File: src/rtl/assign_stim_gen.sv
// Clocked exhaustive sweep of the operand set (a,b,c,d) for the
// continuous-assign operator block: hold, strobe, one tail vector, done.
module assign_stim_gen #(
  parameter int D_WIDTH     = 3,
  parameter int HOLD_CYCLES = 5,
  parameter int VEC_W       = D_WIDTH + 4
) (
  input  logic               clock,
  input  logic               reset,
  input  logic               start,
  input  logic               pause,
  output logic               a,
  output logic               b,
  output logic               c,
  output logic [D_WIDTH-1:0] d,
  output logic               valid,
  output logic               strobe,
  output logic               last,
  output logic               done,
  output logic [VEC_W-1:0]   vec_count
);

  localparam int N_W = D_WIDTH + 3;
  localparam int CW  = (HOLD_CYCLES > 1) ? $clog2(HOLD_CYCLES) : 1;
  localparam logic [CW-1:0]    H_LAST = CW'(HOLD_CYCLES - 1);
  localparam logic [VEC_W-1:0] V_LAST = VEC_W'(2 ** N_W - 1);
  localparam logic             H_ONE  = (HOLD_CYCLES == 1);

  if (HOLD_CYCLES < 1) begin : g_bad_hold
    $error("assign_stim_gen: HOLD_CYCLES must be >= 1");
  end
  if (VEC_W < N_W + 1) begin : g_bad_vecw
    $error("assign_stim_gen: VEC_W too narrow for the tail index");
  end

  typedef enum logic [1:0] {
    S_IDLE,
    S_RUN,
    S_TAIL,
    S_DONE
  } state_t;

  state_t             r_state, w_state;
  logic [N_W-1:0]     r_vec, w_vec;
  logic [CW-1:0]      r_cnt, w_cnt;
  logic [VEC_W-1:0]   r_vc, w_vc;
  logic               r_seen, w_seen;
  logic               r_valid, w_valid;
  logic               r_strobe, w_strobe;
  logic               r_last, w_last;
  logic               r_done, w_done;
  logic               w_hold_end;

  // r_seen marks that this vector's strobe has been shown, so a pause
  // landing on the strobe cycle never repeats or skips it
  assign w_hold_end = (r_cnt == H_LAST) && r_seen;

  always_ff @(posedge clock or posedge reset) begin
    if (reset) begin
      r_state  <= S_IDLE;
      r_vec    <= '0;
      r_cnt    <= '0;
      r_vc     <= '0;
      r_seen   <= 1'b0;
      r_valid  <= 1'b0;
      r_strobe <= 1'b0;
      r_last   <= 1'b0;
      r_done   <= 1'b0;
    end else begin
      r_state  <= w_state;
      r_vec    <= w_vec;
      r_cnt    <= w_cnt;
      r_vc     <= w_vc;
      r_seen   <= w_seen;
      r_valid  <= w_valid;
      r_strobe <= w_strobe;
      r_last   <= w_last;
      r_done   <= w_done;
    end
  end

  always_comb begin
    w_state  = r_state;
    w_vec    = r_vec;
    w_cnt    = r_cnt;
    w_vc     = r_vc;
    w_seen   = r_seen;
    w_valid  = r_valid;
    w_strobe = 1'b0;
    w_last   = r_last;
    w_done   = r_done;
    unique case (r_state)
      S_IDLE, S_DONE: begin
        if (start) begin
          w_state  = S_RUN;
          w_vec    = '0;
          w_cnt    = '0;
          w_vc     = '0;
          w_valid  = 1'b1;
          w_last   = 1'b0;
          w_done   = 1'b0;
          w_strobe = H_ONE && !pause;
          w_seen   = H_ONE && !pause;
        end
      end
      S_RUN, S_TAIL: begin
        if (!pause) begin
          if (w_hold_end) begin
            w_cnt    = '0;
            w_strobe = H_ONE;
            w_seen   = H_ONE;
            if (r_state == S_TAIL) begin
              w_state  = S_DONE;
              w_valid  = 1'b0;
              w_last   = 1'b0;
              w_done   = 1'b1;
              w_strobe = 1'b0;
              w_seen   = 1'b0;
            end else if (r_vc == V_LAST) begin
              w_state = S_TAIL;
              w_vec   = {2'b00, r_vec[N_W-3:0]};
              w_last  = 1'b1;
              w_vc    = r_vc + 1'b1;
            end else begin
              w_vec = r_vec + 1'b1;
              w_vc  = r_vc + 1'b1;
            end
          end else if (r_cnt == H_LAST) begin
            w_strobe = 1'b1;
            w_seen   = 1'b1;
          end else begin
            w_cnt    = r_cnt + 1'b1;
            w_strobe = (w_cnt == H_LAST);
            w_seen   = (w_cnt == H_LAST);
          end
        end
      end
      default: w_state = S_IDLE;
    endcase
  end

  assign a         = r_vec[N_W-1];
  assign b         = r_vec[N_W-2];
  assign c         = r_vec[N_W-3];
  assign d         = r_vec[D_WIDTH-1:0];
  assign valid     = r_valid;
  assign strobe    = r_strobe;
  assign last      = r_last;
  assign done      = r_done;
  assign vec_count = r_vc;

endmodule

File: config.mk
export PLATFORM = ihp-sg13g2
export DESIGN_NAME = assign_stim_gen
export DESIGN_NICKNAME = d
export VERILOG_FILES = /design/src/rtl/assign_stim_gen.sv
export SDC_FILE = /design/constraint.sdc
export NUM_CORES = 1
export LEC_CHECK = 0
export ABC_CLOCK_PERIOD_IN_PS = 2200
export BUFFER_PORTS_ARGS = -buffer_cell sg13g2_buf_2
export CAP_MARGIN = 30
export CORE_MARGIN = 22
export CORE_UTILIZATION = 26
export CTS_CLUSTER_DIAMETER = 30
export DETAILED_ROUTE_END_ITERATION = 8
export PLACE_DENSITY = 0.4
export SYNTH_ARGS = -nofsm -noshare
export SYNTH_HDL_FRONTEND = slang
export SYNTH_SLANG_ARGS = --single-unit
File: constraint.sdc
create_clock -name clock -period 2.2 [get_ports clock]
set_input_delay 0.44 -clock clock [delete_from_list [all_inputs] [get_ports clock]]
set_output_delay 0.44 -clock clock [all_outputs]
set_load 0.02 [all_outputs]
# Word-level counts from Yosys, hierarchy flattened
# Cells that the tools add are included.
# classes
n_reduce_logical	10
addsub	3
n_mux	43
n_eq_ne	14
# ops
cell	count
$mux W6	5
$mux W7	4
$mux W1	16
$pmux W7 S2	1
$mux W3	4
$ne A2 B2 Y1 const B	6
$pmux W6 S2	1
$reduce_and A4 Y1	3
$mux W2	5
$pmux W1 S2	5
$add A7 B1 Y7 const B	1
$eq A7 B6 Y1 const B	1
$add A6 B1 Y6 const B	1
$eq A3 B3 Y1 const B	2
$ne A3 B3 Y1 const B	2
$pmux W3 S2	1
$reduce_and A5 Y1	1
$eq A2 B2 Y1 const B	2
$pmux W2 S2	1
$reduce_or A2 Y1	2
$add A3 B1 Y3 const B	1
$reduce_and A3 Y1	1
$eq A2 B1 Y1 const B	1
$logic_not A2 Y1	1
2 further kinds	2
# totals
reg_bits	23
inputBits	4
wordCells	80

# Longest topological paths before layout
# Gate-level depths: netlist (run 1).
# logic_depth
ltp_word	6
mapped_depth	7
ltp_nobuf	5

# Least setup slack after synthesis (run 1)
# Ideal clock, no wire load.
# synth_timing
path_kind	input -> register
startpoint	in pause
endpoint	reg r_vc[3] (netlist: vec_count[3])
n_path_buf	1
stages	5
setup_ns	0.122
required_time_ns	2.078
setup_slack_ns	1.033
t_arrival_ns	1.046
cell_sequence	nor4_2 > buf_2 > nand4_1 > xor2_1 > nor2_1
# synth_via
elab_chain_cells	2
# synth_rtl
element	line	source
start: declaration	11	input logic pause,
$ne A2 B2 Y1 (no source line)	--	
$reduce_and A4 Y1 (no source line)	--	
end signal: assignment	73	r_vc <= w_vc;
end: declaration	46	logic [VEC_W-1:0] r_vc, w_vc;
# Every way passes these cells.
# A chain may end at the register's enable or synchronous reset.

# Worst setup path in the final report (run 1)
# layout_timing
startpoint	reg r_state[1]
endpoint	reg r_vec[5]
# layout_via
elab_chain_cells	4
elab_cells_between_ends	12
cone_classes	eq/ne (7); mux (1); reduce/logical (4)
# layout_rtl
element	line	source
start: declaration	43	state_t r_state, w_state;
start signal: assignment	70	r_state <= w_state;
$eq A2 B2 Y1, or another cell as far along	92, 112	
$reduce_or A2 Y1	92	unique case (r_state)
$ne A2 B2 Y1 (no source line)	--	
$reduce_and A4 Y1 (no source line)	--	
end signal: assignment	71	r_vec <= w_vec;
end: declaration	44	logic [N_W-1:0] r_vec, w_vec;
# Several ways; a longest one is shown, not always the timed one.

==> results.md, run 1 <==
- In this run the count of I/O pins placed on the die edge is 21.
- The net count of the finished layout is 175.
- The maximum root-to-sink buffer count is 2.
- The effective utilization at floorplan is 0.269.
- Across all register-to-register paths, the minimum setup slack is between 0.7 and 0.8 ns.
- The endpoint class of the critical path is a flop.
- The final antenna diode count is 0.
- Clock skew on the completed layout was measured at 0.00636 ns.
- The mean number of vias per cell is roughly 6.3.
- Data on the critical path is required at its endpoint by 2.26 ns.
- TritonCTS created 5 clock buffers.
- The final core utilization is 0.299.
- The worst hold path begins at vec_count[6].
- The floorplan step set the die width to 138 µm.
- The mean instance size in the synthesized netlist is 16.3 µm².
- The logic depth of the worst setup path including buffers is 6.
- The path depth of the worst reg2reg path is 6.
- In this run, synthesis produced a sequential element count of 23.
- The share of total power dissipated in combinational logic is 0.275.
- The number of placed instances, taps included is 164.
- Following the worst setup path forward leads to its endpoint at r_vec[5].
- The netlist area before placement is 2290 µm².
- Together, buffers and inverters on the worst path number 1.
- The number of cells in the finished layout apart from fillers is 170.
- The number of antenna violations at the first check in global routing was 0.
- The detailed-placement wirelength estimate is 3.45 mm.
- The first detailed-routing pass ran for 4 iterations.
- Of the total power, the clock network draws 0.138.
- Of the available clock period, the critical path in the final layout requires 0.649.
- The most critical setup path has its startpoint at r_state[1].
- The detailed-route wire length per cell is roughly 26 µm.
- The normalized max-slew margin is 0.852.
- The most used flip-flop cell after synthesis is sg13g2_dfrbpq_1.
- The DRC violation total after the first TritonRoute iteration is 50.
- The most instantiated library cell after synthesis is sg13g2_dfrbpq_1.
- The total cell area at the placement stage is 2460 µm².
- The count of nets left with antenna violations once routing finished came out at 0.
- The number of cells produced by synthesis is 140.
- The area of the core region is between 8000 and 9000 µm².
- The highest-delay cell along the critical path is sg13g2_xnor2_1.
- The max-cap violation count is 0.
- Timing analysis after detailed placement gives a worst setup slack of 0.735 ns.
- The via count of the first global-routing pass is 1095.
- The share of synthesized area in the top cell type comes to 0.493.
- Buffers inserted to repair hold after CTS numbered 0.
- The path type of the worst setup path is reg -> reg.
- The measured slew at the worst slew-check pin is roughly 0.37 ns.
- The clock tree from TritonCTS is built.
- The flow inserted 0 tap cells.
- The delay of the slowest critical-path stage is between 0.3 and 0.4 ns.
- The routed design uses 2.03 mm of Metal3 wire.
- The cell sitting at the root of the clock tree is a sg13g2_buf_4.
- The static leakage is 376 nW.
- The die height is 138 µm.
- The maximum number of pins on one net before global-route repair is 9.
- Post-CTS repair changed the size of 0 cells.
- The flow ran to the end, and the final reports show no timing, DRC or antenna violations.
- Across the VDD grid, the largest voltage drop is 2.42 mV.
- The total setup buffers inserted after CTS is 0.
- STA classifies the critical path startpoint as a flop.
- For this run, the number of Yosys warnings is 1.
- The first global-routing pass estimated 7.04 mm of wire.
- The number of slew-limit violations in the final report is 0.
- The die covers around 19000 µm².
- Static timing analysis puts the maximum clock frequency at between 700 and 800 MHz.
- The total length of routed Metal4 wires is around 18 µm.
- The critical path arrival is between 1 and 1.5 ns.
- Setup repair after global routing left no endpoint under its margin.
- The reported net switching power is 366 µW.
- The H-tree depth reported by CTS is 2.
- Sorting the synthesized cells by how often they occur yields sg13g2_dfrbpq_1, sg13g2_nor2_1, sg13g2_o21ai_1.
- The total overflow reported by the global router is 0.
- The slack of the critical path is about 0.77 ns.
- The switching part of the total is 0.277.
- The clock reaches the later pin of the worst-skew pair after 0.19 ns.
- The final critical path time including I/O delays and setup is 1.43 ns.
- The fraction of layout instances using a drive strength above 1 is 0.171.
- Routability-driven placement finished with a final weighted congestion of 0.492.
- The internal power of the cells totals around 950 µW.
- Total power for the finished layout comes to 1.32 mW.
- Ranked by total cell area, the synthesized netlist is headed by sg13g2_dfrbpq_1, sg13g2_o21ai_1, sg13g2_nor2_1.
- The routed layout has 1070 vias.
- The top fanout value on the critical path is 8.
- The number of endpoints with negative hold slack in the final report came to 0.
- After routing, the total negative slack on setup checks comes to 0 ns.
- The number of cells on the worst hold path is 2.
- On the final layout, the worst hold slack is 0.315 ns.
- The number of fill cells is 596.
- Dividing total power by cell area gives a power density of 519 nW/µm².
- After synthesis, the netlist uses 26 different library cells.
- The worst register-to-register path ends at r_vec[5].
- The path class of the tightest hold or removal check is reg -> reg.
- The count of buffers added on input and output ports is 20.
- The number of clock sinks is 23.
- The biggest area contributor in the post-synthesis netlist is sg13g2_dfrbpq_1.
- Across every metal layer, demand over resource in global routing totals 0.0331.
- The DRC violation count after routing is 0.
- The number of setup violations in the final report is 0.
- The number of max-fanout violations in the final report is 0.
- The reg-to-reg critical path startpoint is r_state[1].
- The wire length reported by the detailed router is 4.42 mm.
- After routing the design area is between 2000 and 3000 µm².
- The count of standard-cell rows is 24.
- The synthesized netlist net count is between 100 and 150.
- The share of total power dissipated in sequential elements is 0.587.
- The area added between synthesis and finish is 11.1%.
- Of the synthesized area, sequential elements account for 0.493.
- The clock-pin slew on the worst setup and hold paths is 0.05 ns.
- The sum of routed wire segments on Metal2 is 2.37 mm.
- The category of cells accounting for the largest share of critical-path delay is simple AND/OR/NAND/NOR gates.
- The signal on the critical path passes through xnor2_1 > and2_1 > nor2_2 > buf_1 > nand3b_1 > o21ai_1.
[flip-flops by register name, indices dropped and copies added, names as in the netlist]
| name | count |
|---|---|
| done | 1 |
| vec_count | 7 |
| r_vec | 6 |
| r_state | 2 |
| strobe | 1 |
| valid | 1 |
| last | 1 |
| r_cnt | 3 |
| r_seen | 1 |
[worst register-to-register path, delay by kind of cell (launching register included)]
| family | cells | stage delay, ns |
|---|---|---|
| compound gates | 1 | 0.11 |
| simple gates | 3 | 0.49 |
| buf+inv | 1 | 0.15 |
| flops | 1 | 0.24 |
| xor+xnor | 1 | 0.31 |
[power groups by stage]
stage / clock network [mW] / logic [mW] / registers [mW]
6_report: 0.182 / 0.363 / 0.774
5_1_grt: 0.205 / 0.404 / 0.785
4_1_cts: 0.189 / 0.369 / 0.776
3_5_place_dp: 0 / 0.367 / 0.784
3_3_place_gp: 0 / 0.367 / 0.783
2_1_floorplan: 0 / 0.232 / 0.803
[area by class of cell]
class                           instances  area (µm²)  area share
Sequential cell                        23        1130       0.443
Timing Repair Buffer                   27         232      0.0914
Clock inverter                          1        5.44     0.00214
Inverter                               11        59.9      0.0236
Multi-Input combinational cell        103        1050       0.411
Clock buffer                            5        72.6      0.0286
[metal layers]
metal,vias up,part of all wire,global-route usage
Metal5,-,0,0
Metal4,0,0.0041,0
Metal3,8,0.46,0.0544
Metal2,500,0.54,0.0812
Metal1,562,-,-
[logic make-up after synthesis]
| logic type | synth area share |
|---|---|
| AND/OR/NAND/NOR | 0.239 |
| AO/OA/AOI/OAI | 0.147 |
| flip-flops | 0.493 |
| buffers and inverters | 0.0508 |
| XOR/XNOR | 0.0317 |
| multiplexers | 0.0397 |
[cell usage in the layout, fill, tap and decap left out, types with 2 or more instances in the layout]
master	Yosys	routed
sg13g2_buf_1	0	7
sg13g2_nand4_1	3	3
sg13g2_dfrbpq_1	23	23
sg13g2_nand2b_1	8	8
sg13g2_xnor2_1	2	2
sg13g2_buf_2	1	20
sg13g2_nand2_1	11	11
sg13g2_nor3_1	4	4
sg13g2_nand3b_1	4	4
sg13g2_mux2_1	5	5
sg13g2_a22oi_1	5	5
sg13g2_nand3_1	5	5
sg13g2_xor2_1	3	3
sg13g2_and2_1	2	2
sg13g2_nor2_2	2	2
sg13g2_nor2_1	13	13
sg13g2_inv_1	11	12
sg13g2_o21ai_1	13	13
sg13g2_buf_4	0	5
sg13g2_a21o_1	6	6
sg13g2_nor2b_1	4	4
sg13g2_a21oi_1	8	8
[worst min-delay path by stage]
stage                   end  slack [ns]
6_report       vec_count[6]        0.32
5_1_grt        vec_count[6]        0.34
4_1_cts        vec_count[6]        0.32
3_5_place_dp   vec_count[6]        0.31
3_3_place_gp           done        0.31
2_1_floorplan      r_cnt[2]        0.29
(Power assumes the default switching activity.)
==> run 2, diff against run 1 <==
--- a/config.mk
+++ b/config.mk
@@ -5,14 +5,14 @@
 export SDC_FILE = /design/constraint.sdc
 export NUM_CORES = 1
 export LEC_CHECK = 0
-export ABC_CLOCK_PERIOD_IN_PS = 2200
+export ABC_CLOCK_PERIOD_IN_PS = 1300
 export BUFFER_PORTS_ARGS = -buffer_cell sg13g2_buf_2
 export CAP_MARGIN = 30
 export CORE_MARGIN = 22
 export CORE_UTILIZATION = 26
 export CTS_CLUSTER_DIAMETER = 30
 export DETAILED_ROUTE_END_ITERATION = 8
-export PLACE_DENSITY = 0.4
+export PLACE_DENSITY = 0.41
 export SYNTH_ARGS = -nofsm -noshare
 export SYNTH_HDL_FRONTEND = slang
 export SYNTH_SLANG_ARGS = --single-unit
==> constraint.sdc (replaced) <==
create_clock -name clock -period 1.3 [get_ports clock]
set_input_delay 0.26 -clock clock [delete_from_list [all_inputs] [get_ports clock]]
set_output_delay 0.26 -clock clock [all_outputs]
set_load 0.02 [all_outputs]
==> results.md, run 2 (synthesis results as in run 1) <==
- 21 I/O pins were placed.
- The mean number of vias per cell is 5.93.
- Measured along the y axis, the die boundary spans approximately 140 µm.
- The most common library cell in the layout ignoring fill and taps is sg13g2_dfrbpq_1.
- The wire length reported by the detailed router is roughly 4.6 mm.
- The total number of nets in the final design is 184.
- The flow ran to the end, and the final reports show no timing, DRC or antenna violations.
- For this run, the total global-route usage over all layers was measured as 0.0342.
- The analysis attributes to cell leakage a power of approximately 370 nW.
- In this run the core area contains 24 standard-cell rows.
- Hold timing on the final database bottoms out at a slack of roughly 0.27 ns.
- The die covers 19000 µm².
- The clock tree from TritonCTS is built.
- In the final layout, flip-flops and latches occupy about 1100 µm².
- The total setup buffers inserted after CTS is 0.
- The quantity of gates resized following cts is 0.
- No sink is reached through more buffers than the 2 on the longest clock path.
- The number of buffers created by CTS is 5.
- The multi-input gate area in the final layout is 1050 µm².
- The number of antenna diodes in the final layout is 0.
- The area of the core region is around 8500 µm².
- The hold-fix buffer count after cts is 0.
- The clock latency on the worst-skew pair is 0.19 ns.
- The initial utilization of the core area, before any placement, comes to 0.269.
- The power share of the combinational group is 0.277.
- The switching part of the total is 0.276.
- The completed layout was analyzed and its total power is 2.24 mW.
- The total overflow reported by the global router is 0.
- The fraction of layout instances using a drive strength above 1 is 0.168.
- The worst voltage drop across the vdd grid is 5.25 mV.
- Before CTS, the worst setup slack after placement is 0.149 ns.
- In this run the number of H-tree levels came out at 2.
- The number of slew-limit violations in the final report is 0.
- STA classifies the critical path startpoint as a flop.
- The layout has 589 filler cells.
- The max-cap violation count is 0.
- The normalized max-slew margin is 0.911.
- The part of the power in the clock network is 0.137.
- The x dimension of the die is between 100 and 150 µm.
- Summed over all failing endpoints, the final setup total negative slack is 0 ns.
- The path type of the worst setup path is reg -> reg.
- After detailed routing, the average wire length per cell comes to 25.4 µm.
- The achievable frequency is 860 MHz.
- The area added between synthesis and finish is 14.0%.
- Data arrives at the worst endpoint at 1.25 ns.
- The critical path goes through nand2b_1 > nor4_2 > buf_2 > buf_1 > nand3b_1 > a21oi_1 > a21o_1.
- CTS placed an instance of sg13g2_buf_4 at the clock tree root.
- The class of the most critical hold timing path is in -> reg.
- The measured slew at the worst slew-check pin is 0.224 ns.
- For this run, design rule violations remaining after detail routing come to 0.
- The via count of the first global-routing pass came to 1114.
- The count of buffers added on input and output ports is 20.
- Setup violations remaining at the end of the flow were counted as 0.
- The number of antenna violations at the first check in global routing was 0.
- After layout, the worst setup slack is between 0.1 and 0.15 ns.
- The highest-delay cell along the critical path is sg13g2_dfrbpq_1.
- The flip-flop count of the largest register, all copies and words added is 7.
- The number of max-fanout violations in the final report was 0.
- The cell-internal power is 1.62 mW.
- The DRC violation total after the first TritonRoute iteration is between 50 and 60.
- Setup repair after global routing left no endpoint under its margin.
- For this run, the detailed router's first-pass iteration total came to 3.
- The power density relative to cell area is ~860 nW/µm².
- For this design, the sink count on the clock tree is 23.
- Summed over all nets, the switching power comes to 620 µW.
- The final critical path time including I/O delays and setup is 1.16 ns.
- At the end of routability-driven placement, the weighted congestion stood at 0.496.
- The maximum number of pins on one net before global-route repair is 9.
- The top fanout value on the critical path is 8.
- In the layout the commonest cells are sg13g2_dfrbpq_1, sg13g2_buf_2, sg13g2_buf_1.
- After clock tree synthesis, the clock-pin slew on the worst setup and hold paths is 0.05 ns.
- The wire length of the first global-routing pass is a little over 7 mm.
- The final route contains between 1000 and 1500 vias.
- The detailed-placement wirelength estimate is 3.54 mm.
- The inserted tap cell count is 0.
- The number of endpoints with negative hold slack in the final report is 0.
- The part of the cycle the worst path needs is 0.895.
- The delay of the slowest critical-path stage is approximately 0.23 ns.
- The register share of total power is 0.586.
- The combined buffer and inverter count along the critical path is 2.
- The final worst clock skew is 0.00368 ns.
- In this design, the largest share of critical-path delay is due to simple AND/OR/NAND/NOR gates.
- Once detail routing completed, the nets flagged for antenna violations numbered 0.
- STA puts the critical path data required time at 1.38 ns.
- The final core utilization is 0.307.
- The endpoint class of the critical path is a flop.
==> run 2: routing by layer <==
layer	routed length, µm	share of wire	track usage
Metal2	2520	0.55	0.0885
Metal3	2030	0.45	0.0526
Metal4	5	0.0011	0
Metal5	0	0	0
==> run 2: final cells by class <==
type / count / share of cell area
multi-input cells: 103 / 0.401
clock inverters: 1 / 0.00209
inverters: 11 / 0.0229
flip-flops and latches: 23 / 0.432
clock buffers: 5 / 0.0278
repair buffers: 36 / 0.115
==> run 2: worst paths after layout <==
| path | from | endpoint | slack [ns] | cells past startpoint |
|---|---|---|---|---|
| max | r_cnt[1] | r_vec[3] | 0.14 | 7 |
| min | start | r_state[1] | 0.27 | 2 |
| max reg2reg | r_cnt[1] | r_vec[3] | 0.14 | 7 |
| min reg2reg | valid | valid | 0.31 | 2 |
| max in group asynchronous | reset | vec_count[6] | 0.62 | 3 |
| min in group asynchronous | reset | r_cnt[1] | 0.41 | 2 |
==> run 2: power by group through the flow <==
| stage | clock [mW] | sequential (mW) | combinational [mW] |
|---|---|---|---|
| 2_1_floorplan | 0 | 1.36 | 0.393 |
| 3_3_place_gp | 0 | 1.33 | 0.639 |
| 3_5_place_dp | 0 | 1.33 | 0.633 |
| 4_1_cts | 0.326 | 1.32 | 0.635 |
| 5_1_grt | 0.347 | 1.34 | 0.699 |
| 6_report | 0.308 | 1.31 | 0.621 |
==> run 2: worst register-to-register path: cells and delay by family (launching register included) <==
| kind | cells | stage delay, ns |
|---|---|---|
| DFF | 1 | 0.23 |
| buffers and inverters | 2 | 0.26 |
| AOI/OAI and AO/OA | 2 | 0.17 |
| and+or+nand+nor | 3 | 0.38 |
==> run 2: through the flow <==
step                      instances  area [µm²]
after floorplan                 140        2290
after global placement          173        2530
after detailed placement        173        2530
after CTS                       179        2610
after global routing            179        2610
final                           179        2610
